[config.mk]
export PLATFORM = ihp-sg13g2
export DESIGN_NAME = hprime_sequencer_flat
export DESIGN_NICKNAME = d
export VERILOG_FILES = /design/src/rtl/hprime_pkg.sv /design/src/rtl/hprime_sequencer_if.sv /design/src/rtl/hprime_mac.sv /design/src/rtl/hprime_sequencer.sv /design/src/flat_wrapper.sv
export SDC_FILE = /design/constraint.sdc
export NUM_CORES = 2
export LEC_CHECK = 0
export BUFFER_PORTS_ARGS = -buffer_cell sg13g2_buf_2
export CORE_ASPECT_RATIO = 1.1
export CORE_MARGIN = 18
export CORE_UTILIZATION = 60
export CTS_BUF_LIST = sg13g2_buf_8
export CTS_CLUSTER_DIAMETER = 100
export DETAILED_ROUTE_END_ITERATION = 10
export PLACE_DENSITY = 0.81
export SYNTH_ARGS = -nofsm -noshare
export SYNTH_HDL_FRONTEND = slang
export SYNTH_HIERARCHICAL = 1
export SYNTH_SLANG_ARGS = --single-unit
[constraint.sdc]
create_clock -name clock -period 8.5 [get_ports clock]
set_clock_uncertainty 0.2 [all_clocks]
set_input_delay 0 -clock clock [delete_from_list [all_inputs] [get_ports clock]]
set_output_delay 0 -clock clock [all_outputs]
set_load 0.1 [all_outputs]
[src/rtl/hprime_pkg.sv]
// Shared types, default sizes and saturation helpers for the hprime sequencer
// and its MAC datapath.
package hprime_pkg;

  localparam int DEF_N_IN  = 41;
  localparam int DEF_N_HID = 8;
  localparam int DEF_FRAC  = 16;

  typedef enum logic [1:0] {IDLE, LOAD, MAC, EMIT} state_t;

  typedef logic signed [31:0] word_t;
  typedef logic signed [47:0] acc_t;

  localparam word_t SAT_MAX = 32'sh7FFF_FFFF;
  localparam word_t SAT_MIN = 32'sh8000_0000;

  function automatic word_t saturate(input acc_t a);
    if (a > acc_t'(SAT_MAX)) return SAT_MAX;
    if (a < acc_t'(SAT_MIN)) return SAT_MIN;
    return word_t'(a);
  endfunction

endpackage

[src/rtl/hprime_sequencer_if.sv]
// Bundle of the x input stream, weight ROM port and hprime output stream.
// master = sequencer side, slave = surrounding pipeline / ROM side.
interface hprime_sequencer_if
  import hprime_pkg::*;
#(
  parameter int W_AW = 9,
  parameter int IW   = 3
);
  logic            x_valid;
  logic            x_ready;
  word_t           x_data;
  logic [W_AW-1:0] w_addr;
  word_t           w_data;
  logic            h_valid;
  logic            h_ready;
  word_t           h_data;
  logic [IW-1:0]   h_index;
  logic            busy;

  modport master (
    input  x_valid, x_data, w_data, h_ready,
    output x_ready, w_addr, h_valid, h_data, h_index, busy
  );

  modport slave (
    output x_valid, x_data, w_data, h_ready,
    input  x_ready, w_addr, h_valid, h_data, h_index, busy
  );
endinterface

[src/rtl/hprime_mac.sv]
// Shared multiply-accumulate: 32x32 signed product scaled by FRAC into a
// 48-bit accumulator, with clear, preload and saturated 32-bit read-out.
module hprime_mac
  import hprime_pkg::*;
#(
  parameter int FRAC = DEF_FRAC
) (
  input  logic  clock,
  input  logic  resetn,
  input  logic  clr,
  input  logic  ld,
  input  logic  en,
  input  word_t w,
  input  word_t x,
  output word_t sat
);
  logic signed [63:0] prod;
  acc_t               prod_sh;
  acc_t               acc;

  assign prod    = 64'(w) * 64'(x);
  assign prod_sh = acc_t'(prod >>> FRAC);

  // NOTE: state registers use non-blocking (<=) so every flop samples the
  // pre-edge values regardless of block ordering.
  always_ff @(posedge clock or negedge resetn) begin
    if (!resetn)  acc <= '0;
    else if (clr) acc <= '0;
    else if (ld)  acc <= acc_t'(w);
    else if (en)  acc <= acc + prod_sh;
  end

  assign sat = saturate(acc);
endmodule

[src/rtl/hprime_sequencer.sv]
// Time-multiplexed hidden-layer pre-activation: buffers one x vector, walks
// every hidden unit through one MAC, streams hprime words. HPRIME_BIAS_EN adds a per-unit bias fetch.
module hprime_sequencer
  import hprime_pkg::*;
#(
  parameter int N_IN  = DEF_N_IN,
  parameter int N_HID = DEF_N_HID,
  parameter int FRAC  = DEF_FRAC,
  parameter int W_AW  = 9
) (
  input  logic                clock,
  input  logic                resetn,
  hprime_sequencer_if.master  bus
);
`ifdef HPRIME_BIAS_EN
  localparam int LAT = 1;
`else
  localparam int LAT = 0;
`endif
  localparam int ISSUES   = N_IN + LAT;
  localparam int MAC_LAST = ISSUES;
  localparam int CW = $clog2(MAC_LAST + 1);
  localparam int LW = $clog2(N_IN);
  localparam int UW = $clog2(N_HID);

  state_t          state_q, state_d;
  logic [UW-1:0]   unit_q, unit_d;
  logic [CW-1:0]   cyc_q, cyc_d;
  logic [LW-1:0]   lidx_q, lidx_d;
  logic [W_AW-1:0] addr_q, addr_d;
  logic            x_ready_q;
  logic            x_acc;
  logic            mac_clr, mac_ld, mac_en;
  logic [LW-1:0]   xi;
  word_t           xbuf [N_IN];

  // Issue c of unit u; with bias the bias word goes first, weights follow.
  function automatic logic [W_AW-1:0] addr_of(input int u, input int c);
`ifdef HPRIME_BIAS_EN
    if (c == 0) return W_AW'(N_HID * N_IN + u);
    return W_AW'(u * N_IN + c - 1);
`else
    return W_AW'(u * N_IN + c);
`endif
  endfunction

  assign x_acc = bus.x_valid && x_ready_q;

  // NOTE: every variable driven here gets a default first, so no path can
  // leave one unassigned and infer a latch.
  always_comb begin
    state_d = state_q;
    unit_d  = unit_q;
    cyc_d   = cyc_q;
    lidx_d  = lidx_q;
    addr_d  = addr_q;
    unique case (state_q)
      IDLE: if (x_acc) begin
        lidx_d  = LW'(1);
        state_d = LOAD;
      end
      LOAD: if (x_acc) begin
        if (lidx_q == LW'(N_IN - 1)) begin
          state_d = MAC;
          unit_d  = '0;
          cyc_d   = '0;
          lidx_d  = '0;
          addr_d  = addr_of(0, 0);
        end else begin
          lidx_d = lidx_q + 1'b1;
        end
      end
      MAC: begin
        if (cyc_q == CW'(MAC_LAST)) begin
          state_d = EMIT;
        end else begin
          cyc_d = cyc_q + 1'b1;
          if (int'(cyc_q) + 1 < ISSUES) addr_d = addr_of(int'(unit_q), int'(cyc_q) + 1);
        end
      end
      EMIT: if (bus.h_ready) begin
        cyc_d = '0;
        if (unit_q == UW'(N_HID - 1)) begin
          state_d = IDLE;
          unit_d  = '0;
        end else begin
          state_d = MAC;
          unit_d  = unit_q + 1'b1;
          addr_d  = addr_of(int'(unit_q) + 1, 0);
        end
      end
      default: state_d = IDLE;
    endcase
  end

  always_ff @(posedge clock or negedge resetn) begin
    if (!resetn) begin
      state_q   <= IDLE;
      unit_q    <= '0;
      cyc_q     <= '0;
      lidx_q    <= '0;
      addr_q    <= '0;
      x_ready_q <= 1'b0;
    end else begin
      state_q   <= state_d;
      unit_q    <= unit_d;
      cyc_q     <= cyc_d;
      lidx_q    <= lidx_d;
      addr_q    <= addr_d;
      x_ready_q <= (state_d == IDLE) || (state_d == LOAD);
    end
  end

  // NOTE: the x buffer is plain storage with no reset; every element is
  // rewritten by LOAD before MAC reads it.
  always_ff @(posedge clock) begin
    if (x_acc) xbuf[lidx_q] <= bus.x_data;
  end

  // ROM data lags its address by one cycle, so the product pairs with x[cyc-1-LAT].
  always_comb begin
    mac_clr = (state_q == MAC) && (cyc_q == '0);
    mac_ld  = (LAT == 1) && (state_q == MAC) && (cyc_q == CW'(1));
    mac_en  = (state_q == MAC) && (int'(cyc_q) >= 1 + LAT);
    xi      = mac_en ? LW'(int'(cyc_q) - 1 - LAT) : '0;
  end

  hprime_mac #(.FRAC(FRAC)) u_mac (
    .clock  (clock),
    .resetn (resetn),
    .clr    (mac_clr),
    .ld     (mac_ld),
    .en     (mac_en),
    .w      (bus.w_data),
    .x      (xbuf[xi]),
    .sat    (bus.h_data)
  );

  assign bus.x_ready = x_ready_q;
  assign bus.w_addr  = addr_q;
  assign bus.h_valid = (state_q == EMIT);
  assign bus.h_index = unit_q;
  assign bus.busy    = (state_q != IDLE);
endmodule

[src/flat_wrapper.sv]
// flat-port wrapper written by rule: the top's interface ports become plain ports
module hprime_sequencer_flat import hprime_pkg::*;
#(
  parameter int N_IN  = DEF_N_IN,
  parameter int N_HID = DEF_N_HID,
  parameter int FRAC  = DEF_FRAC,
  parameter int W_AW  = 9
)
  (clock, resetn, bus_x_valid, bus_x_data, bus_w_data, bus_h_ready, bus_x_ready, bus_w_addr, bus_h_valid, bus_h_data, bus_h_index, bus_busy);
  hprime_sequencer_if #(.W_AW(W_AW), .IW(3)) bus_i ();
  input  logic clock;
  input  logic resetn;
  input wire logic [$bits(bus_i.x_valid)-1:0] bus_x_valid;
  input wire logic [$bits(bus_i.x_data)-1:0] bus_x_data;
  input wire logic [$bits(bus_i.w_data)-1:0] bus_w_data;
  input wire logic [$bits(bus_i.h_ready)-1:0] bus_h_ready;
  output wire logic [$bits(bus_i.x_ready)-1:0] bus_x_ready;
  output wire logic [$bits(bus_i.w_addr)-1:0] bus_w_addr;
  output wire logic [$bits(bus_i.h_valid)-1:0] bus_h_valid;
  output wire logic [$bits(bus_i.h_data)-1:0] bus_h_data;
  output wire logic [$bits(bus_i.h_index)-1:0] bus_h_index;
  output wire logic [$bits(bus_i.busy)-1:0] bus_busy;
  assign bus_i.x_valid = bus_x_valid;
  assign bus_i.x_data = bus_x_data;
  assign bus_i.w_data = bus_w_data;
  assign bus_i.h_ready = bus_h_ready;
  assign bus_x_ready = bus_i.x_ready;
  assign bus_w_addr = bus_i.w_addr;
  assign bus_h_valid = bus_i.h_valid;
  assign bus_h_data = bus_i.h_data;
  assign bus_h_index = bus_i.h_index;
  assign bus_busy = bus_i.busy;
  hprime_sequencer #(.N_IN(N_IN), .N_HID(N_HID), .FRAC(FRAC), .W_AW(W_AW)) u_core (.clock(clock), .resetn(resetn), .bus(bus_i));
endmodule
[ihp-sg13g2_excerpts/config.mk]
# Some lines of ihp-sg13g2/config.mk
# A value set with ?= is a default, which the design's own settings replace.
export DONT_USE_CELLS += \
sg13g2_lgcp_1 \
sg13g2_sighold \
sg13g2_slgcp_1 \
sg13g2_dfrbp_2
export MIN_ROUTING_LAYER    ?= Metal2
export MAX_ROUTING_LAYER    ?= Metal5
[ihp-sg13g2_excerpts/tech.lef]
# Some lines of ihp-sg13g2/lef/sg13g2_tech.lef
LAYER Metal1
  TYPE ROUTING ;
  DIRECTION HORIZONTAL ;
  PITCH 0.42 ;
  WIDTH 0.16 ;
END Metal1
LAYER Metal2
  TYPE ROUTING ;
  DIRECTION VERTICAL ;
  PITCH 0.48 ;
  WIDTH 0.20 ;
END Metal2
LAYER Metal3
  TYPE ROUTING ;
  DIRECTION HORIZONTAL ;
  PITCH 0.42 ;
  WIDTH 0.20 ;
END Metal3
LAYER Metal4
  TYPE ROUTING ;
  DIRECTION VERTICAL ;
  PITCH 0.48 ;
  WIDTH 0.20 ;
END Metal4
LAYER Metal5
  TYPE ROUTING ;
  DIRECTION HORIZONTAL ;
  PITCH 0.42 ;
  WIDTH 0.20 ;
END Metal5
# Some lines of ihp-sg13g2/lef/sg13g2_stdcell.lef
SITE CoreSite
  CLASS CORE ;
  SIZE 0.48 BY 3.78 ;
END CoreSite
[ihp-sg13g2_excerpts/setRC.tcl]
# Some lines of ihp-sg13g2/setRC.tcl
# Resistance in kohm and capacitance in pF, per um of wire. Final timing uses extracted values instead.
set_layer_rc -layer Metal2 -resistance 2.53519E-03 -capacitance 1.69121E-04
set_layer_rc -layer Metal3 -resistance 1.54329E-03 -capacitance 1.82832E-04
set_layer_rc -layer Metal4 -resistance 6.31424E-04 -capacitance 1.66454E-04
set_layer_rc -layer Metal5 -resistance 6.84051E-04 -capacitance 8.57431E-05
set_wire_rc -signal -resistance 2.07259E-03 -capacitance 1.73072E-04
set_wire_rc -clock -resistance 2.48603E-03 -capacitance 1.44812E-04
[ihp-sg13g2_excerpts/cells.lib]
/* Parts of the Liberty data used for synthesis and timing (excerpt, values as in the source).
   Cells: for some kinds of gate, the type with the most total area after synthesis. It also covers
   part of the worst setup path after synthesis. Delay tables are given for some arcs of that path.
   Further tables are examples, with their first few index points only. Other cells, attributes and
   tables are omitted. */
/* ihp-sg13g2/lib/sg13g2_stdcell_typ_1p20V_25C.lib */
library (sg13g2_stdcell_typ_1p20V_25C) {
  delay_model : table_lookup;
  capacitive_load_unit (1,pf);
  leakage_power_unit : "1pW";
  time_unit : "1ns";
  voltage_unit : "1V";
  nom_temperature : 25;
  nom_voltage : 1.2;
  operating_conditions (sg13g2_stdcell_typ_1p20V_25C) {
    process : 1;
    temperature : 25;
    voltage : 1.2;
  }
  lu_table_template (TIMING_DELAY_7x7ds1) {
    variable_1 : input_net_transition;
    variable_2 : total_output_net_capacitance;
  }
  power_lut_template (passive_POWER_7x1ds1) {
    variable_1 : input_transition_time;
  }
  cell (sg13g2_buf_2) {
    area : 9.072;
    pin (X) {
      direction : "output";
      function : "A";
      timing () {
        related_pin : "A";
        timing_sense : positive_unate;
        timing_type : combinational;
        cell_rise (TIMING_DELAY_7x7ds1) {
          index_1 ("0.0186, 0.0966, 0.174, 0.3294, 0.6408, 1.263, 2.5074");
          index_2 ("0.001, 0.0468, 0.078, 0.1296, 0.216, 0.36, 0.6");
          values ( \
            "0.0560683, 0.126202, 0.169967, 0.241918, 0.362315, 0.562233, 0.895548", \
            "0.0935084, 0.164723, 0.20844, 0.280341, 0.400506, 0.601202, 0.934418", \
            "0.117733, 0.190429, 0.234213, 0.306203, 0.42641, 0.626761, 0.960431", \
            "0.152792, 0.229717, 0.272788, 0.344359, 0.46425, 0.664215, 0.997503", \
            "0.200937, 0.287749, 0.330368, 0.401223, 0.520785, 0.719891, 1.05289", \
            "0.26609, 0.368462, 0.411913, 0.48229, 0.601108, 0.800279, 1.13212", \
            "0.354724, 0.48041, 0.528316, 0.600564, 0.719995, 0.917843, 1.24889" \
          );
        }
      }
    }
    pin (A) {
      direction : "input";
      capacitance : 0.00261926;
    }
  }
  cell (sg13g2_dfrbpq_1) {
    area : 48.9888;
    cell_leakage_power : 510.516;
    pin (Q) {
      direction : "output";
      function : "IQ";
      timing () {
        related_pin : "CLK";
        timing_sense : non_unate;
        timing_type : rising_edge;
        cell_fall (TIMING_DELAY_7x7ds1) {
          index_1 ("0.0186, 0.0966, 0.174, 0.3294, 0.6408, 1.263, 2.5074");
          index_2 ("0.001, 0.0234, 0.039, 0.0648, 0.108, 0.18, 0.3");
          values ( \
            "0.154285, 0.209118, 0.243731, 0.300859, 0.396453, 0.555453, 0.820278", \
            "0.191894, 0.246853, 0.281603, 0.338701, 0.434144, 0.593605, 0.857955", \
            "0.217177, 0.272107, 0.306819, 0.363899, 0.459339, 0.618299, 0.883161", \
            "0.253708, 0.308658, 0.343414, 0.400468, 0.495945, 0.654813, 0.919667", \
            "0.304544, 0.359502, 0.394272, 0.451322, 0.546755, 0.705678, 0.97054", \
            "0.373717, 0.428682, 0.463415, 0.520528, 0.615938, 0.774976, 1.03977", \
            "0.460282, 0.51517, 0.549932, 0.607023, 0.702482, 0.861511, 1.12629" \
          );
        }
      }
    }
    pin (CLK) {
      direction : "input";
      capacitance : 0.00276968;
      internal_power () {
        rise_power (passive_POWER_7x1ds1) {
          index_1 ("0.0186, 0.0966, 0.174");
          values ( \
            "0.0110468, 0.0106605, 0.0106869" \
          );
        }
      }
    }
    pin (D) {
      direction : "input";
      capacitance : 0.00141962;
    }
    pin (RESET_B) {
      direction : "input";
      capacitance : 0.00508666;
    }
    ff (IQ,IQN) {
      clear : "RESET_B'";
      clocked_on : "CLK";
      next_state : "D";
    }
  }
  cell (sg13g2_mux2_1) {
    area : 18.144;
    cell_leakage_power : 246.339;
    pin (X) {
      direction : "output";
      function : "(!S*A0)+(S*A1)";
    }
    pin (A0) {
      direction : "input";
      capacitance : 0.00278055;
    }
    pin (A1) {
      direction : "input";
      capacitance : 0.00288461;
    }
    pin (S) {
      direction : "input";
      capacitance : 0.00505031;
    }
  }
  cell (sg13g2_xnor2_1) {
    area : 14.5152;
    cell_leakage_power : 194.767;
    pin (Y) {
      direction : "output";
      function : "!(A^B)";
      timing () {
        related_pin : "B";
        timing_sense : non_unate;
        timing_type : combinational;
        cell_rise (TIMING_DELAY_7x7ds1) {
          index_1 ("0.0186, 0.0966, 0.174, 0.3294, 0.6408, 1.263, 2.5074");
          index_2 ("0.001, 0.0234, 0.039, 0.0648, 0.108, 0.18, 0.3");
          values ( \
            "0.04714, 0.18021, 0.270233, 0.418857, 0.667403, 1.08137, 1.77114", \
            "0.0754391, 0.216223, 0.306536, 0.455278, 0.70431, 1.11826, 1.80917", \
            "0.0931871, 0.250497, 0.341779, 0.490536, 0.739384, 1.15429, 1.84316", \
            "0.117208, 0.310498, 0.410206, 0.56315, 0.812356, 1.22616, 1.91621", \
            "0.149833, 0.402467, 0.524303, 0.697577, 0.959387, 1.37655, 2.06584", \
            "0.191337, 0.52849, 0.685582, 0.903255, 1.20989, 1.66133, 2.36013", \
            "0.243792, 0.692733, 0.905899, 1.19166, 1.58563, 2.13011, 2.91259" \
          );
        }
      }
    }
    pin (A) {
      direction : "input";
      capacitance : 0.00562179;
    }
    pin (B) {
      direction : "input";
      capacitance : 0.00508831;
    }
  }
}
; ---- Word level (Yosys, flattened, before mapping)
; Memories as Yosys holds them, arrays and structs flattened.
; Index checks and enable logic that the tools add are counted.
[op_classes]
addsub = 8
multipliers = 3
n_lt_le_gt_ge = 4
eq_ne = 14
muxes = 40
reduce_logical = 16
[op_table]
columns = op, n
row1 = 2-to-1 mux 32 bit, 4
row2 = 2-to-1 mux 48 bit, 2
row3 = multiplier 32 x 32 -> 64 bit, 1
row4 = 2-to-1 mux 9 bit, 6
row5 = adder 48 bit, 1
row6 = "> comparator 48 x 32 -> 1 bit, second input constant", 1
row7 = "< comparator 48 x 32 -> 1 bit, second input constant", 1
row8 = 2-to-1 mux 6 bit, 8
row9 = "< comparator 32 x 7 -> 1 bit, second input constant", 1
row10 = "multiplier 32 x 7 -> 9 bit, second input constant", 1
row11 = case mux 9 bit (3 select lines), 1
row12 = case mux 6 bit (3 select lines), 1
row13 = "adder 6 x 1 -> 6 bit, second input constant", 2
row14 = "equality test 6 bit, second input constant", 2
row15 = 2-to-1 mux 2 bit, 6
row16 = 2-to-1 mux 3 bit, 4
row17 = case mux 6 bit (2 select lines), 1
row18 = adder 9 bit, 1
row19 = "multiplier 3 x 6 -> 9 bit, second input constant", 1
row20 = "!= test 2 x 1 -> 1 bit, second input constant", 4
row21 = case mux 2 bit (4 select lines), 1
row22 = nonzero test 2 bit, 4
row23 = "adder 6 x 1 -> 7 bit, second input constant", 1
row24 = AND reduction 7 bit, 1
row25 = 18 further kinds, 29
[word_totals]
register_bits = 75
ramBits = 1312
inputBits = 68
out_inout_bits = 47
word_cells = 93
memories = 1
[mem_list]
columns = memory, words, width, rd, rd_clocked_by_memory_dff, wr, line_no
row1 = u_core.xbuf, 41, 32, 1, 0, 1, hprime_sequencer.sv:35  ; word_t xbuf [N_IN];

; ---- Longest topological paths before layout
; An unclocked memory read counts as a cell.
[logic_depth]
ltp_word = 8
mapped_depth = 90
ltp_nobuf = 61

; ---- By module
; The synthesis kept the hierarchy.
[modules_own_cells]
columns = module, n_inst, cells_each, area_each_um2, seq_area_each_um2
row1 = hprime_sequencer, 1, 5679, 119360.8, 65596.0
row2 = hprime_mac, 1, 10312, 107951.9, 2351.5

; ---- Least setup slack after synthesis
; OpenSTA, ideal clock, no wires.
[synth_timing]
kind = flip-flop to flip-flop
from = reg u_core.cyc_q[0]
to = reg u_core.u_mac.acc[46]
setup_time_ps = 123
arrival_ps = 8659
t_required_ps = 8177
path_slack_ps = -481
stages_incl_launch_ff = 80
path_buffers = 22
period_less_slack_ps = 8981
cell_sequence = dfrbpq_1 > buf_4 > buf_8 > or3_1 > buf_8 > a221oi_1 > buf_2 > buf_8 > buf_4 > buf_4 > mux4_1 > a221oi_1 > nand3_1 > buf_8 > buf_16 > buf_16 > buf_8 > a22oi_1 > [44 not listed] > o21ai_1 > a22oi_1 > o21ai_1 > a22oi_1 > o21ai_1 > buf_2 > a221oi_1 > buf_2 > o21ai_1 > a21o_2 > buf_8 > o21ai_1 > nor4_2 > o21ai_1 > xnor2_1 > nand2_2 > xor2_1 > a21oi_1
[synth_via]
elab_chain_cells = 8
elab_cells_between_ends = 12
cone_classes = add/sub: 2 / mul: 1 / order compare: 1 / mux: 3 / reduce/logical: 4 / memory: 1
[synth_rtl]
columns = item, line_no
row1 = "start, declared", hprime_sequencer.sv:28  ; logic [CW-1:0] cyc_q, cyc_d;
row2 = "start signal, assigned", hprime_sequencer.sv:107  ; cyc_q <= cyc_d;
row3 = >= comparator 6 x 1 -> 1 bit, hprime_sequencer.sv:124  ; mac_en = (state_q == MAC) && (int'(cyc_q) >= 1 + LAT);
row4 = logical AND 1 bit, hprime_sequencer.sv:124
row5 = 2-to-1 mux 6 bit, hprime_sequencer.sv:125  ; xi = mac_en ? LW'(int'(cyc_q) - 1 - LAT) : '0;
row6 = memory (41 x 32 bit), n/a
row7 = multiplier 32 x 32 -> 64 bit, hprime_mac.sv:21  ; assign prod = 64'(w) * 64'(x);
row8 = adder 48 bit, hprime_mac.sv:30  ; else if (en) acc <= acc + prod_sh;
row9 = 2-to-1 mux 48 bit, hprime_mac.sv:30
row10 = 2-to-1 mux 48 bit, hprime_mac.sv:28  ; else if (clr) acc <= '0;
row11 = "end signal, assigned", hprime_mac.sv:29  ; else if (ld) acc <= acc_t'(w);
row12 = "end signal, assigned", hprime_mac.sv:30
row13 = "end, declared", hprime_mac.sv:19  ; acc_t acc;
; Several ways; a longest one is shown, not always the timed one. The select of a mux whose other input is x is not followed.
; A chain may end at the register's enable or synchronous reset.

; ---- Final worst setup path
[layout_timing]
from = reg u_core.cyc_q[1]
to = reg u_core.u_mac.acc[46]
; The elaborated chain is that of the path after synthesis.

; ---- Cells and area after synthesis, for the excerpt's cell types
[synth_cell_usage]
columns = lib_cell, n, total_area_um2
row1 = dfrbpq_1, 1387, 67947.5
row2 = mux2_1, 1456, 26417.7
row3 = xnor2_1, 1674, 24298.4
row4 = buf_2, 359, 3256.8
row5 = types not in the excerpt (40), 11115, 105392.3
row6 = all cells, 15991, 227312.7

; ---- Cell delays on the worst setup path before layout
; OpenSTA, ideal clock, no wires.
[synth_launch]
kind = flip-flop to flip-flop
launch_clock_arrival_ns = 0.0000
[synth_path_arcs]
columns = lib_cell, arc, edges, input_transition_ns, output_load_pF, cell_delay_ns, out_arrival_ns
row1 = dfrbpq_1, CLK->Q, rise->fall, 0.0000, 0.0036, 0.1515, 0.1515
row2 = buf_4, A->X, fall->fall, 0.0218, 0.0166, 0.0748, 0.2264
row3 = buf_8, A->X, fall->fall, 0.0279, 0.0360, 0.0798, 0.3062
row4 = or3_1, B->X, fall->fall, 0.0292, 0.0084, 0.1568, 0.4630
row5 = buf_8, A->X, fall->fall, 0.0505, 0.0211, 0.0854, 0.5483
row6 = a221oi_1, B2->Y, fall->rise, 0.0246, 0.0027, 0.1244, 0.6727
row7 = buf_2, A->X, rise->rise, 0.1034, 0.0255, 0.1338, 0.8065
row8 = buf_8, A->X, rise->rise, 0.0648, 0.0357, 0.0919, 0.8984
row9 = buf_4, A->X, rise->rise, 0.0331, 0.0372, 0.1083, 1.0067
row10 = buf_4, A->X, rise->rise, 0.0539, 0.0777, 0.1528, 1.1595
row11 = mux4_1, S0->X, rise->fall, 0.0923, 0.0029, 0.2392, 1.3987
row12 = a221oi_1, B1->Y, fall->rise, 0.0384, 0.0031, 0.1212, 1.5200
row13 = [56 not listed], n/a, n/a, n/a, n/a, n/a, n/a
row14 = a221oi_1, B1->Y, rise->fall, 0.0433, 0.0026, 0.0626, 7.6634
row15 = buf_2, A->X, fall->fall, 0.0652, 0.0088, 0.0933, 7.7567
row16 = o21ai_1, A1->Y, fall->rise, 0.0285, 0.0055, 0.1018, 7.8585
row17 = a21o_2, A2->X, rise->rise, 0.0964, 0.0087, 0.1372, 7.9957
row18 = buf_8, A->X, rise->rise, 0.0371, 0.0097, 0.0682, 8.0639
row19 = o21ai_1, A1->Y, rise->fall, 0.0194, 0.0057, 0.0667, 8.1307
row20 = nor4_2, B->Y, fall->rise, 0.0543, 0.0035, 0.1332, 8.2639
row21 = o21ai_1, A2->Y, rise->fall, 0.0954, 0.0051, 0.0815, 8.3453
row22 = xnor2_1, B->Y, fall->rise, 0.0514, 0.0060, 0.0892, 8.4345
row23 = nand2_2, B->Y, rise->fall, 0.0888, 0.0050, 0.0649, 8.4994
row24 = xor2_1, B->X, fall->fall, 0.0350, 0.0030, 0.0930, 8.5924
row25 = a21oi_1, A2->Y, fall->rise, 0.0428, 0.0014, 0.0661, 8.6585
[synth_capture]
arrival_ns = 8.6585
t_required_ns = 8.1771
path_slack_ns = -0.4814

==> results.cfg <==
[die]
dieArea_um2 = 425000
start_util = 0.603
core_um2 = 377000
die_y_um = 682
die_x_um = 623
io-pin-count = 115
fp-row-count = 170
nWellTaps = 0

[critical_path]
critPathMaxFanout = 8
startpoint_type = flip-flop
cpMaxStageDelayCell = a221oi_1
rrSetupSlack_ps = -2150
crit_type = reg2reg
cp.required_ps = 8710
cp-end-kind = flip-flop
cp_common_cell = o21ai_1
crit_arrival_ps = 10850
rr_worst_depth = 78
r2r_start = u_core/cyc_q[1]
cpPeakStageDelay_ps = 260
r2r-end = u_core/u_mac/acc[46]
startpoint = u_core/cyc_q[1]

[clocking]
cts_root_buf = buf_8
clock_latency_ps = 520
cts_tree = built
path_clk_slew_ps = 40
htreeDepth = 5
clk_path_buf_depth = 4
clock_sinks = 1387
cts-buffers-inserted = 225

[synthesis]
synth-seq-cells = 1387
syn_avg_cell_area_um2 = 14.2
synth-main-ff-cell = dfrbpq_1
synth_top_cell_area_share = 0.299
syn-cell-area_um2 = 227000
ys_types = 44
yosys-top-cells-count = nand2_1 (2,075), xnor2_1 (1,674), o21ai_1 (1,611)
yosysTopAreaCell = dfrbpq_1
synth_warnings = 5
synth.area.top_cells = dfrbpq_1 (30%), mux2_1 (12%), xnor2_1 (11%)
ys_seq_area_frac = 0.299
yosysMostFrequentCell = nand2_1
syn_inst = 15991

[placement]
hpwl_mm = 427
port_buffers = 114
place_congestion = 0.506
pre_cts_ws_ps = -1840

[sta]
slew_violations = 0
drv_fanout = 1
final-setup-viol-count = 20
finalHoldViolCount = 0
fin_crit_sh = 1.25
max_freq_mhz = 93.9
min_period_ps = 10650
tightestPinTransition_ps = 776
layout_setup_ws_ps = -2150
rsz0062_at_grt = true
slew_headroom = 0.691

[detailed_routing]
vias = 129968
drc = 0
detail_route.first_pass.iterations = 5
routed_wirelength_mm = 562
drt_iter0_drc = 10526
avgViaCountPerCell = 6.15
wire_per_inst_um = 26.6
final_antenna_net_count = 0

[layout]
fillers = 16839
drive_gt1_frac = 0.0635
num_antenna_cells = 0
nets = 21164
area_delta_synth_final_pct = 18.4

[grt]
grt_start_max_net_pins = 76
overflow = 0
grt_pass1_vias = 119984
grtUsageTotal = 0.162
grt_antenna_before_repair = 3
grt_pass1_wl_mm = 839

[job]
max_cap_viol_count = 0

[hold_path]
min_from = u_core/xbuf[19][7]
holdPathStages = 2
holdPathEnd = u_core/xbuf[19][7]
hp-class = reg2reg

[run_status]
violations = max-fanout violations, negative setup slack
status = finished, violations left
==> sequential cells by signal, summed over array words and instances (netlist names) <==
signal,cells
u_core/bus.w_addr,9
u_core/u_mac/acc,48
u_core/bus.x_ready,1
u_core/lidx_q,6
u_core/state_q,2
u_core/cyc_q,6
u_core/xbuf,1312
u_core/bus.h_index,3
==> worst max path at each step <==
stage,to,depth (start not counted)
floorplan,u_core/u_mac/acc[46],83
global placement,u_core/u_mac/acc[46],69
detailed placement,u_core/u_mac/acc[46],68
CTS,u_core/u_mac/acc[46],73
global route,u_core/u_mac/acc[46],79
finish,u_core/u_mac/acc[46],78
==> final cells by class <==
class,instances,area (um^2),share of cell area
Inverter,514,2820,0.0105
Multi-Input combinational cell,12211,138000,0.511
Sequential cell,1387,68000,0.252
Clock buffer,241,5680,0.0211
Clock inverter,6,70.8,0.000263
Tie cell,1313,9530,0.0354
Timing Repair Buffer,5444,45600,0.169
==> cells in the final DEF (no fill, tap or decap), drive strengths merged, types with 224 or more instances in the layout <==
cell,count
a21o,267
a21oi,818
a22oi,260
and2,350
buf,5592
dfrbpq,1387
inv,520
mux2,1457
nand2,2090
nand2b,312
nand3,327
nor2,961
nor2b,224
o21ai,1611
or2,344
tiehi,1312
xnor2,1674
xor2,542
==> kinds of logic (layout without fill, tap and decap cells) <==
kind of cell           count (synthesis)  count (layout)  share of synthesized area
other                                  2            1313                  0.0000639
XOR/XNOR                            2216            2216                      0.142
multiplexers                        1525            1525                      0.128
AND/OR/NAND/NOR                     5300            5300                      0.194
flip-flops                          1387            1387                      0.299
buffers and inverters               2391            6205                     0.0999
AO/OA/AOI/OAI                       3170            3170                      0.138
==> worst max-delay path, delay by kind of cell (launching register included) <==
| family | cells | cell delay, ps |
|---|---|---|
| simple gates | 15 | 1870 |
| xor+xnor | 10 | 1330 |
| buf+inv | 20 | 2350 |
| compound gates | 33 | 4510 |
| flops | 1 | 210 |
==> routing by layer <==
layer   vias up  global-route usage  wire length (um)
Metal1    63345                   -                 -
Metal2    58380               0.410            275000
Metal3     8100               0.232            220000
Metal4      143              0.0246             65500
Metal5        -            0.000624              1060
==> metrics by stage <==
stage	area, um^2	std cells	hold WS, ps	utilization	TNS [ps]
finish	269000	21116	104	0.714	-24970
CTS	268000	21004	2.22	0.710	-14410
floorplan	237000	17302	-103	-	-707
global route	269000	21116	25.0	0.714	-39540
global placement	257000	20380	10.5	0.683	-13400
detailed placement	257000	20381	12.1	0.683	-19870
==> timing repair <==
| item | CTS | global route |
|---|---|---|
| endpoints found under the hold margin | 1221 | 26 |
| hold buffers | 85 | 8 |
| gates resized for setup | 159 | 142 |
| setup endpoints to repair | 21 | 29 |
| setup buffers | 300 | 159 |
| pin swaps | 316 | 315 |
Power is not shown: default switching activity piles up to over one toggle a cycle in this logic, so the estimate is an artifact.
